<file path="src/rtl/pc_fetch_unit.sv">
// rtl/pc_fetch_unit.sv - instruction-fetch stage: PC, redirects, IF/ID register, halt freeze
module pc_fetch_unit #(
  parameter logic [31:0] RESET_PC    = 32'h0000_0000,
  parameter logic [5:0]  HALT_OPCODE = 6'b111111
) (
  input  logic        i_clk,
  input  logic        i_reset,
  input  logic        i_stall,
  input  logic        i_flush,
  input  logic        i_branch_taken,
  input  logic [15:0] i_branch_imm,
  input  logic        i_jump,
  input  logic [25:0] i_jump_idx,
  input  logic        i_jump_reg,
  input  logic [31:0] i_reg_target,
  output logic [31:0] o_addr,
  input  logic [31:0] i_instr_in,
  output logic [31:0] o_id_instr,
  output logic [31:0] o_id_pc_plus4,
  output logic        o_id_valid,
  output logic        o_halted,
  output logic [31:0] o_fetch_count
);

  typedef enum logic {ST_RUN, ST_HALT} state_t;

  state_t      r_state;
  logic [31:0] r_pc;
  logic [31:0] r_id_instr;
  logic [31:0] r_id_pc_plus4;
  logic        r_id_valid;
  logic        r_halted;
  logic [31:0] r_fetch_count;

  logic [31:0] w_pc_plus4;
  logic [31:0] w_jr_target;
  logic [31:0] w_j_target;
  logic [31:0] w_br_offset;
  logic [31:0] w_br_target;
  logic        w_redirect;
  logic        w_is_halt;
  logic [31:0] w_redirect_pc;

  assign w_pc_plus4  = r_pc + 32'd4;
  // Masking keeps the target word-aligned even if the register holds a byte address.
  assign w_jr_target = i_reg_target & 32'hFFFF_FFFC;
  assign w_j_target  = {r_id_pc_plus4[31:28], i_jump_idx, 2'b00};
  assign w_br_offset = {{14{i_branch_imm[15]}}, i_branch_imm, 2'b00};
  assign w_br_target = r_id_pc_plus4 + w_br_offset;
  assign w_redirect  = i_jump_reg | i_jump | i_branch_taken;
  assign w_is_halt   = (i_instr_in[31:26] == HALT_OPCODE);

  always_comb begin
    w_redirect_pc = w_br_target;
    if (i_jump_reg) begin
      w_redirect_pc = w_jr_target;
    end else if (i_jump) begin
      w_redirect_pc = w_j_target;
    end
  end

  always_ff @(posedge i_clk) begin
    if (i_reset) begin
      r_state       <= ST_RUN;
      r_pc          <= RESET_PC;
      r_id_instr    <= 32'h0000_0000;
      r_id_pc_plus4 <= 32'h0000_0000;
      r_id_valid    <= 1'b0;
      r_halted      <= 1'b0;
      r_fetch_count <= 32'h0000_0000;
    end else if (r_state == ST_RUN) begin
      if (w_redirect) begin
        r_pc       <= w_redirect_pc;
        r_id_instr <= 32'h0000_0000;
        r_id_valid <= 1'b0;
      end else if (i_stall) begin
        if (i_flush) begin
          r_id_instr <= 32'h0000_0000;
          r_id_valid <= 1'b0;
        end
      end else if (w_is_halt) begin
        // The halt word itself never enters decode; the PC stays on it.
        r_id_instr <= 32'h0000_0000;
        r_id_valid <= 1'b0;
        r_state    <= ST_HALT;
        r_halted   <= 1'b1;
      end else begin
        r_pc <= w_pc_plus4;
        if (i_flush) begin
          r_id_instr <= 32'h0000_0000;
          r_id_valid <= 1'b0;
        end else begin
          r_id_instr    <= i_instr_in;
          r_id_pc_plus4 <= w_pc_plus4;
          r_id_valid    <= 1'b1;
          r_fetch_count <= r_fetch_count + 32'd1;
        end
      end
    end
  end

  assign o_addr        = r_pc;
  assign o_id_instr    = r_id_instr;
  assign o_id_pc_plus4 = r_id_pc_plus4;
  assign o_id_valid    = r_id_valid;
  assign o_halted      = r_halted;
  assign o_fetch_count = r_fetch_count;

endmodule

</file>
<file path="config.mk">
export PLATFORM = asap7
export DESIGN_NAME = pc_fetch_unit
export DESIGN_NICKNAME = d
export VERILOG_FILES = /design/src/rtl/pc_fetch_unit.sv
export SDC_FILE = /design/constraint.sdc
export NUM_CORES = 1
export LEC_CHECK = 0
export BUFFER_PORTS_ARGS = -buffer_cell BUFx2_ASAP7_75t_R
export CAP_MARGIN = 40
export CORE_ASPECT_RATIO = 2
export CORE_UTILIZATION = 45
export CORNER = WC
export CTS_BUF_LIST = BUFx8_ASAP7_75t_R
export DETAILED_ROUTE_END_ITERATION = 8
export GPL_ROUTABILITY_DRIVEN = 0
export GPL_TIMING_DRIVEN = 0
export PLACE_DENSITY_LB_ADDON = 0.3
export RECOVER_POWER = 25
export SYNTH_ARGS = -nofsm -noshare
export SYNTH_HDL_FRONTEND = slang
export SYNTH_SLANG_ARGS = --single-unit
export TNS_END_PERCENT = 50
</file>
<file path="constraint.sdc">
# times in ps, capacitances in fF
create_clock -name i_clk -period 1394 [get_ports i_clk]
set_clock_uncertainty 20 [all_clocks]
set_input_delay 418.2 -clock i_clk [delete_from_list [all_inputs] [get_ports i_clk]]
set_output_delay 418.2 -clock i_clk [all_outputs]
set_load 5 [all_outputs]
</file>
## Word level (Yosys, flattened, before mapping)

Index checks and enable logic that the tools add are counted.

| storage, ports and cells | value |
|---|---|
| logic and storage cells | 44 |
| output and inout bits | 130 |
| bits in registers | 131 |

| operators by class | value |
|---|---|
| equality and inequality tests | 4 |
| add/subtract/negate cells | 3 |
| bitwise logic cells | 7 |
| mux-type cells | 19 |
| reduce and logical (&&, ||, !) cells | 4 |

Operators with widths:

| cell | count |
|---|---|
| two-way mux 32 bit | 10 |
| adder 32 x 1 -> 32 bit (second input constant) | 1 |
| adder 32 x 3 -> 32 bit (second input constant) | 1 |
| adder 32 bit | 1 |
| two-way mux 1 bit | 9 |
| == test 6 bit (second input constant) | 1 |
| NOT 1 bit | 5 |
| AND reduction 5 bit | 1 |
| AND reduction 4 bit | 1 |
| inequality test 3 x 1 -> 1 bit (second input constant) | 1 |
| AND reduction 3 bit | 1 |
| inequality test 2 x 1 -> 1 bit (second input constant) | 1 |
| inequality test 2 bit (second input constant) | 1 |
| OR 1 bit | 2 |
| AND reduction 2 bit | 1 |

## Depth between registers and ports, before layout

Gate-level depths: netlist of run 1.

| depth | value |
|---|---|
| word-level depth | 5 |
| depth in mapped cells | 14 |

## Worst setup path after synthesis of run 1

OpenSTA, ideal clock, no wires.

| timing | value |
|---|---|
| kind | input -> register |
| start point | input i_jump |
| end point | register r_fetch_count[31], in the netlist o_fetch_count[31] |
| stages on the path | 12 |
| data required time | 1345.9 ps |
| path buffers | 2 |
| setup time | 28.1 ps |
| setup slack | 160.1 ps |
| arrival time | 1185.8 ps |
| path through | BUFx6f -> OR2x2 -> OR5x1 -> BUFx2 -> OR5x1 -> OR5x1 -> OR5x1 -> OR5x1 -> OR5x1 -> OR3x1 -> XNOR2x1 -> AND2x2 |

| between the ends | value |
|---|---|
| word-level cells in the longest chain between the ends | 4 |

RTL lines:

| item | RTL line | source |
|---|---|---|
| start: declaration | 12 | `input logic i_jump,` |
| OR 1 bit (2 in series) | 50 | `assign w_redirect = i_jump_reg \| i_jump \| i_branch_taken;` |
| NOT 1 bit (no source line) | n/a |  |
| AND reduction 5 bit (no source line) | n/a |  |
| end signal: assignment | 96 | `r_fetch_count <= r_fetch_count + 32'd1;` |
| end: declaration | 33 | `logic [31:0] r_fetch_count;` |

Every way passes these cells.
A chain may end at the register's enable or synchronous reset.

## Final worst setup path of run 1

| timing | value |
|---|---|
| start point | input i_jump_reg |
| end point | register r_fetch_count[31], in the netlist o_fetch_count[31] |

| between the ends | value |
|---|---|
| word-level cells in the longest chain between the ends | 4 |

RTL lines:

| item | RTL line | source |
|---|---|---|
| start: declaration | 14 | `input logic i_jump_reg,` |
| OR 1 bit (2 in series) | 50 |  |
| NOT 1 bit (no source line) | n/a |  |
| AND reduction 5 bit (no source line) | n/a |  |

Every way passes these cells.

==> results.json, run 1 <==
{
  "numClockSinks": 131,
  "holdBufCountCts": 0,
  "place_hpwl_mm": 3.10,
  "async_flop_share_pct": 0,
  "peakVddDrop_v": 0.000678,
  "rsz0062_at_grt": "no",
  "diodes": 0,
  "dpl-instance-area_um2": 156,
  "port_buffers": 238,
  "slew_violations": 0,
  "cts_buffers": 17,
  "arrival_ps": 1238,
  "cpPeakStageDelay_ps": 104,
  "detail-route-antenna-nets": 0,
  "grt_pass1_wl_mm": 5.78,
  "grtUsageTotal_pct": 12.4,
  "critPathMaxFanout": 9,
  "setup_viol": 0,
  "rows": 90,
  "route.m4.wl_um": 554,
  "wl_mm": 3.89,
  "power_leakage_uw": 2.19,
  "vias": 11700,
  "dieArea_um2": 375,
  "wl_m2_mm": 1.38,
  "required_ps": 1446,
  "finalCritPeriodShare_pct": 85.1,
  "first_pass_iters": 4,
  "cp_num_buf_inv": 2,
  "hold_class": "flop to flop",
  "status": "finished clean",
  "dp_slack_ps": 111,
  "viasPerCell": 7.35,
  "die_y_um": 26.4,
  "p_per_area_nw_per_um2": 1360,
  "grt_overflow": 0,
  "core_um2": 295,
  "path_cells": "BUFx2, OR2x2, OR5x1, BUFx2, OR5x1, OR5x1, OR5x1, OR5x1, OR5x1, OR3x1, XNOR2x1, AND2x2",
  "synth_cell_types": 39,
  "nets": 1517,
  "wl_per_cell_um": 2.44,
  "ctsHtreeMaxLevel": 4,
  "tns_ps": 0,
  "design_area_um2": 161,
  "syn_area_per_cell_um2": 0.117,
  "synth_top_area_share_pct": 28.5,
  "fin_ws_ps": 208,
  "ys_warn_count": 1,
  "yosys_register_bits": 131,
  "clk_path_buf_depth": 2,
  "drive_gt1_share_pct": 47.7,
  "initial_core_util_pct": 45.3,
  "synth_seq_area_share_pct": 28.5,
  "worst_pin_slew_ps": 150,
  "clkTransAtPathRegs_ps": 24,
  "max_freq_ghz": 0.843,
  "synthesis.area_um2": 134,
  "drc": 0,
  "syn_inst": 1146,
  "clock_latency_ps": 94,
  "max-slew-margin-rel_pct": 53.3,
  "synth_area_leaders": "DFFHQNx1, XNOR2x2, AND2x2",
  "grt_pass1_vias": 10800,
  "cts_setup_buffers": 0,
  "cpMostUsedCell": "OR5x1",
  "cts_tree": "done",
  "maxCapViolCount": 0,
  "syn-num-nets": 1260,
  "critPathTopFamily": "simple AND/OR/NAND/NOR gates",
  "area_growth_pct": 20.4,
  "yosysTopAreaCell": "DFFHQNx1",
  "cts_root_buf": "BUFx8",
  "fp.dieW_um": 14.2,
  "wl_m3_mm": 1.83,
  "layout_min_cycle_time_ps": 1186,
  "drt-initial-drc-count": 244,
  "grt_max_degree": 17,
  "ys.flop_type": "DFFHQNx1",
  "crit_type": "primary input to flop",
  "slowest_stage": "OR5x1",
  "cts_resized": 0,
  "io_pins": 243,
  "cp-start-kind": "primary input",
  "critPathCaptureType": "flop",
  "timing_hold_violations_final": 0
}
synthesized netlist by cell type, types with 17 or more instances:
master    instances
OR2x2            33
OA211x2          53
AND3x1           49
OAI21x1          28
AND2x2           99
INVx1           167
AO221x1          17
BUFx2           104
OR3x1            49
OA21x2           35
XNOR2x2          56
DFFHQNx1        131
AO21x1           68
NAND2x1          54
AOI21x1          17
NOR2x1           26
AO32x1           45
OR4x1            17
through the flow:
stage | utilization (%) | hold WS (ps) | instances | power (uW)
floorplan | - | 70.4 | 1146 | 132
global placement | 53.0 | 75.0 | 1564 | 145
detailed placement | 53.0 | 77.2 | 1564 | 145
CTS | 54.6 | 78.4 | 1596 | 220
global route | 54.6 | 83.0 | 1596 | 225
finish | 54.6 | 78.7 | 1596 | 220
metal layers:
layer / GRT usage, % / part of all wire, % / vias to the layer above
M1: - / - / 4444
M2: 28.3 / 35 / 6221
M3: 24.2 / 47 / 971
M4: 4.60 / 14 / 102
M5: 3.61 / 3.3 / 0
M6: 0 / 0 / 0
M7: 0 / 0 / -
power by group:
group | switching [uW] | internal, uW | total [uW]
clock network | 35.9 | 40.9 | 76.9
registers | 2.76 | 90.7 | 93.8
logic | 24.7 | 22.6 | 49.1
state kept, by name, summed over array words and instances (netlist names):
| register | cells |
|---|---|
| o_id_pc_plus4 | 32 |
| o_id_instr | 32 |
| o_addr | 32 |
| r_state | 1 |
| o_fetch_count | 32 |
| o_id_valid | 1 |
| o_halted | 1 |
logic make-up after synthesis:
family	after synthesis	share of synthesized area, %
fa+ha+maj	5	0.545
xor+xnor	70	8.40
flops	131	28.5
simple gates	363	24.8
compound gates	305	26.5
buf+inv	272	11.2
layout by cell type (no fill, tap or decap), drive strengths merged, types with 28 or more instances in the layout:
cell type,count
BUF,363
NAND2,54
AO21,68
OAI21,28
XNOR2,57
OA211,53
OR3,49
OR2,33
DFFHQN,131
AND2,99
AND3,49
OA21,35
AO32,45
INV,178
cell type report:
class / count / area [um^2]
buffer: 105 / 7.73
clock buffer: 20 / 3.50
clock inverter: 12 / 1.20
fill: 1614 / 134
inverter: 167 / 7.30
multi-input combinational: 743 / 80.6
sequential: 131 / 38.2
tap: 180 / 5.25
timing repair buffer: 238 / 17.4
worst paths after layout:
check,from,endpoint,slack (ps),cells past startpoint
hold reg to reg,o_addr[4],o_addr[4],79,1
hold / removal,o_addr[4],o_addr[4],79,1
setup reg to reg,r_state,o_fetch_count[31],469,12
setup / recovery,i_jump_reg,o_fetch_count[31],208,12
Power figures use the tool's default switching activity.
==> run 2, diff against run 1 <==
- GPL_TIMING_DRIVEN: 0 -> default
- REMOVE_ABC_BUFFERS: default -> 1
==> run 2 against run 1 <==
  * Cell count is 5.6% lower
  * Register-to-register slack worse by 25 ps
  * Power is 2.4% lower
  * Worst setup slack worse by 25 ps
  * First-iteration DRC count is 1.6% higher
  * Maximum frequency is 2.1% lower
  * Sequential power hardly changed
  * Critical path type unchanged
  * Critical endpoint unchanged
==> results.json, run 2 (synthesis results as in run 1) <==
{
  "vias": 11300,
  "finalCritPeriodShare_pct": 86.9,
  "grt_overflow": 0,
  "diodes": 0,
  "rows": 90,
  "r2r_slack_ps": 444,
  "reg2reg_from": "r_state",
  "cpMostUsedCell": "OR5x1",
  "cts_setup_buffers": 0,
  "cpPeakStageDelay_ps": 118,
  "critPathTopFamily": "simple AND/OR/NAND/NOR gates",
  "clock_latency_ps": 93,
  "drt-initial-drc-count": 248,
  "dpl-instance-area_um2": 150,
  "core_um2": 295,
  "r2r_end": "o_fetch_count[31]",
  "power_uw": 215,
  "cts_root_buf": "BUFx8",
  "port_buffers": 240,
  "fillers": 1621,
  "cp-endpoint": "o_fetch_count[31]",
  "final_cell_mix": "BUFx2, INVx1, DFFHQNx1",
  "cp_num_buf_inv": 1,
  "grt_pass1_vias": 10300,
  "peakVddDrop_v": 0.000532,
  "cp-startpoint": "i_jump",
  "wl_mm": 3.60,
  "fp.dieW_um": 14.2,
  "nets": 1428,
  "worst_pin_slew_ps": 293,
  "cp-start-kind": "primary input",
  "path_depth": 11,
  "max-slew-margin-rel_pct": 8.34,
  "area_growth_pct": 15.2,
  "grt_pass1_wl_mm": 5.44,
  "min_path_cells": 1,
  "arrival_ps": 1261,
  "power_leakage_uw": 2.04,
  "drc": 0,
  "cts_resized": 0,
  "path_cells": "BUFx2, OR2x2, OR5x1, OR5x1, OR5x1, OR5x1, OR5x1, OR5x1, OR3x1, XNOR2x1, AND2x2",
  "io_pins": 243,
  "wl_per_cell_um": 2.39,
  "clkTransAtPathRegs_ps": 24,
  "max_freq_ghz": 0.825,
  "slew_violations": 0,
  "ctsHtreeMaxLevel": 4,
  "p_per_area_nw_per_um2": 1390,
  "viasPerCell": 7.48,
  "design_area_um2": 154,
  "grt_max_degree": 76,
  "setup_viol": 0,
  "critPathMaxFanout": 12,
  "drive_gt1_share_pct": 44.2,
  "reg2reg_depth": 10,
  "clk_path_buf_depth": 2,
  "rsz0062_at_grt": "no",
  "first_pass_iters": 4,
  "numClockSinks": 131,
  "tns_ps": 0,
  "hold_class": "flop to flop",
  "required_ps": 1444,
  "crit_type": "primary input to flop",
  "cts_buffers": 17,
  "status": "finished clean",
  "grtUsageTotal_pct": 11.5,
  "layout_min_cycle_time_ps": 1211,
  "timing_hold_violations_final": 0,
  "slowest_stage": "OR5x1",
  "critPathCaptureType": "flop",
  "final_common_cell": "BUFx2",
  "multi_input_area_um2": 80.6,
  "holdBufCountCts": 0,
  "dieArea_um2": 375,
  "final_util_pct": 52.2,
  "cts_tree": "done",
  "initial_core_util_pct": 45.3,
  "fin_ws_ps": 183,
  "seq_area_um2": 38.2,
  "dp_slack_ps": 86.4,
  "place_hpwl_mm": 2.71,
  "maxCapViolCount": 0,
  "detail-route-antenna-nets": 0,
  "die_y_um": 26.4
}
run 2: how the worst min path moves through the flow:
stage,from,to,slack [ps]
floorplan,o_addr[7],o_addr[7],70
global placement,o_addr[4],o_addr[4],77
detailed placement,o_addr[4],o_addr[4],77
CTS,o_addr[4],o_addr[4],77
global route,o_addr[7],o_addr[7],82
finish,o_addr[4],o_addr[4],79
run 2: per-layer routing:
metal	vias to the layer above	global-route usage (%)	wire length, um
M1	4264	-	-
M2	5972	27.0	1330
M3	935	22.0	1670
M4	98	4.92	534
M5	0	2.42	75
M6	0	0	0
M7	-	0	0
run 2: layout make-up:
cell class / count / area share, %
multi-input cells: 743 / 52.3
flip-flops and latches: 131 / 24.8
repair buffers: 254 / 12.0
inverters: 167 / 4.76
well taps: 180 / 3.41
clock buffers: 18 / 2.04
clock inverters: 13 / 0.700
run 2: through the flow:
| stage | hold slack, ps | cells |
|---|---|---|
| 2_1_floorplan | 69.7 | 1041 |
| 3_3_place_gp | 76.6 | 1475 |
| 3_5_place_dp | 77.0 | 1475 |
| 4_1_cts | 77.2 | 1506 |
| 5_1_grt | 82.5 | 1506 |
| 6_report | 79.0 | 1506 |
run 2: power by group:
group	total, uW	internal, uW	switching [uW]
Combinational	45.8	21.1	23.1
Sequential	94.1	90.7	3.07
Clock	74.7	37.6	37.1
Total	215	149	63.2
==> run 3, diff against run 2 <==
- BUFFER_PORTS_ARGS: -buffer_cell BUFx2_ASAP7_75t_R -> -buffer_cell BUFx4_ASAP7_75t_R
- MAX_ROUTING_LAYER: default -> M5
==> run 3 against run 2 <==
  * Non-clock buffer count decreased by 2
  * Critical path depth did not move
  * Design area increased by 5.5%
  * First-iteration DRC count grew 2.4%
  * Sequential power about the same
  * Flip-flop and latch count unchanged
  * Largest power group unchanged
==> results.json, run 3 (synthesis results as in run 1) <==
{
  "nets": 1426,
  "crit_type": "primary input to flop",
  "max-slew-margin-rel_pct": 18.9,
  "critPathMaxFanout": 9,
  "hold_class": "flop to flop",
  "area_growth_pct": 21.5,
  "stdcell_count": 1505,
  "design_area_um2": 163,
  "drc": 0,
  "grtUsageTotal_pct": 15.0,
  "cts_resized": 0,
  "route.m4.wl_um": 493,
  "critPathTopFamily": "simple AND/OR/NAND/NOR gates",
  "wl_m2_mm": 1.36,
  "placed_cells": 1473,
  "setup_viol": 0,
  "port_buffers": 240,
  "cpPeakStageDelay_ps": 100,
  "vias": 11200,
  "required_ps": 1455,
  "diodes": 0,
  "path_cells": "BUFx4, OR2x2, OR5x1, OR5x1, OR5x1, OR5x1, OR5x1, OR5x1, OR3x1, XNOR2x1, AND2x2",
  "drt-initial-drc-count": 254,
  "cp-start-kind": "primary input",
  "place_hpwl_mm": 2.69,
  "core_um2": 295,
  "critPathCaptureType": "flop",
  "io_pins": 243,
  "cpMostUsedCell": "OR5x1",
  "rsz0062_at_grt": "no",
  "drive_gt1_share_pct": 44.3,
  "maxCapViolCount": 0,
  "cts_buffers": 17,
  "die_y_um": 26.4,
  "fp.dieW_um": 14.2,
  "final_common_cell": "BUFx4",
  "timing_hold_violations_final": 0,
  "dpl-instance-area_um2": 157,
  "wl_per_cell_um": 2.39,
  "multi_input_area_um2": 80.6,
  "p_per_area_nw_per_um2": 1370,
  "grt_overflow": 0,
  "ctsHtreeMaxLevel": 4,
  "initial_core_util_pct": 45.3,
  "fin_ws_ps": 227,
  "seq_area_um2": 38.2,
  "layout_min_cycle_time_ps": 1167,
  "slowest_stage": "OR5x1",
  "cts_tree": "done",
  "fillers": 1569,
  "holdBufCountCts": 0,
  "grt_max_degree": 59,
  "numClockSinks": 131,
  "tns_ps": 0,
  "grt_pass1_wl_mm": 5.41,
  "viasPerCell": 7.44,
  "wl_mm": 3.60,
  "peakVddDrop_v": 0.000627,
  "status": "finished clean",
  "arrival_ps": 1228,
  "grt_pass1_vias": 10100,
  "whs_ps": 78.3,
  "rows": 90,
  "max_freq_ghz": 0.857,
  "power_leakage_uw": 2.35,
  "final_cell_mix": "BUFx4, INVx1, DFFHQNx1",
  "cts_root_buf": "BUFx8",
  "detail-route-antenna-nets": 0,
  "slew_violations": 0,
  "clock_latency_ps": 94,
  "cts_setup_buffers": 0,
  "cp_num_buf_inv": 1,
  "dp_slack_ps": 135,
  "dieArea_um2": 375,
  "clk_path_buf_depth": 2,
  "clkTransAtPathRegs_ps": 25,
  "worst_pin_slew_ps": 259,
  "finalCritPeriodShare_pct": 83.7,
  "wl_m3_mm": 1.66,
  "first_pass_iters": 4
}
[run 3: changes by cell type in the layout (fill, tap and decap cells not counted)]
cell / previous run / this run
INVx3: 4 / 2
INVx1: 168 / 166
INVx5: 3 / 2
CKINVDCx5p33: 0 / 6
BUFx2: 254 / 12
BUFx4: 0 / 240
[run 3: final cells by class]
cell class              instances  share of cell area (%)
multi-input cells             743                    49.6
flip-flops and latches        131                    23.5
repair buffers                252                    15.6
inverters                     167                    4.51
well taps                     180                    3.23
clock buffers                  18                    1.94
clock inverters                14                    1.64
[run 3: metrics by stage]
| step | util, % | power (uW) |
|---|---|---|
| final | 55.1 | 223 |
| after floorplan | - | 128 |
| after detailed placement | 53.1 | 146 |
| after global routing | 55.1 | 229 |
| after CTS | 55.1 | 224 |
| after global placement | 53.1 | 146 |
[run 3: routing by layer]
layer	global-route usage [%]	part of all wire, %
M2	28.0	38
M3	21.9	46
M4	4.50	14
M5	2.27	2.1
M6	-	0
M7	-	0
[run 3: worst reg2reg max path, stage by stage, from the launching register on]
cell,delay (ps)
DFFHQNx1,100
OR4x1,83
OR5x1,78
OR5x1,99
OR5x1,96
OR5x1,97
OR5x1,99
OR5x1,97
OR3x1,62
XNOR2x1,36
AND2x2,30
[run 3: final timing paths]
path / start / to / slack [ps] / depth (start not counted)
max reg2reg: o_fetch_count[4] / o_fetch_count[31] / 490 / 10
min reg2reg: o_addr[7] / o_addr[7] / 78 / 1
max: i_jump / o_fetch_count[31] / 227 / 11
min: o_addr[7] / o_addr[7] / 78 / 1
[run 3: where the power goes]
group	leakage [uW]	switching (uW)	internal [uW]	total [uW]
sequential	0.340	3.07	90.6	94.1
combinational	1.93	23.0	24.8	49.7
clock	0.0831	40.4	39.1	79.6
total	2.35	66.4	155	223
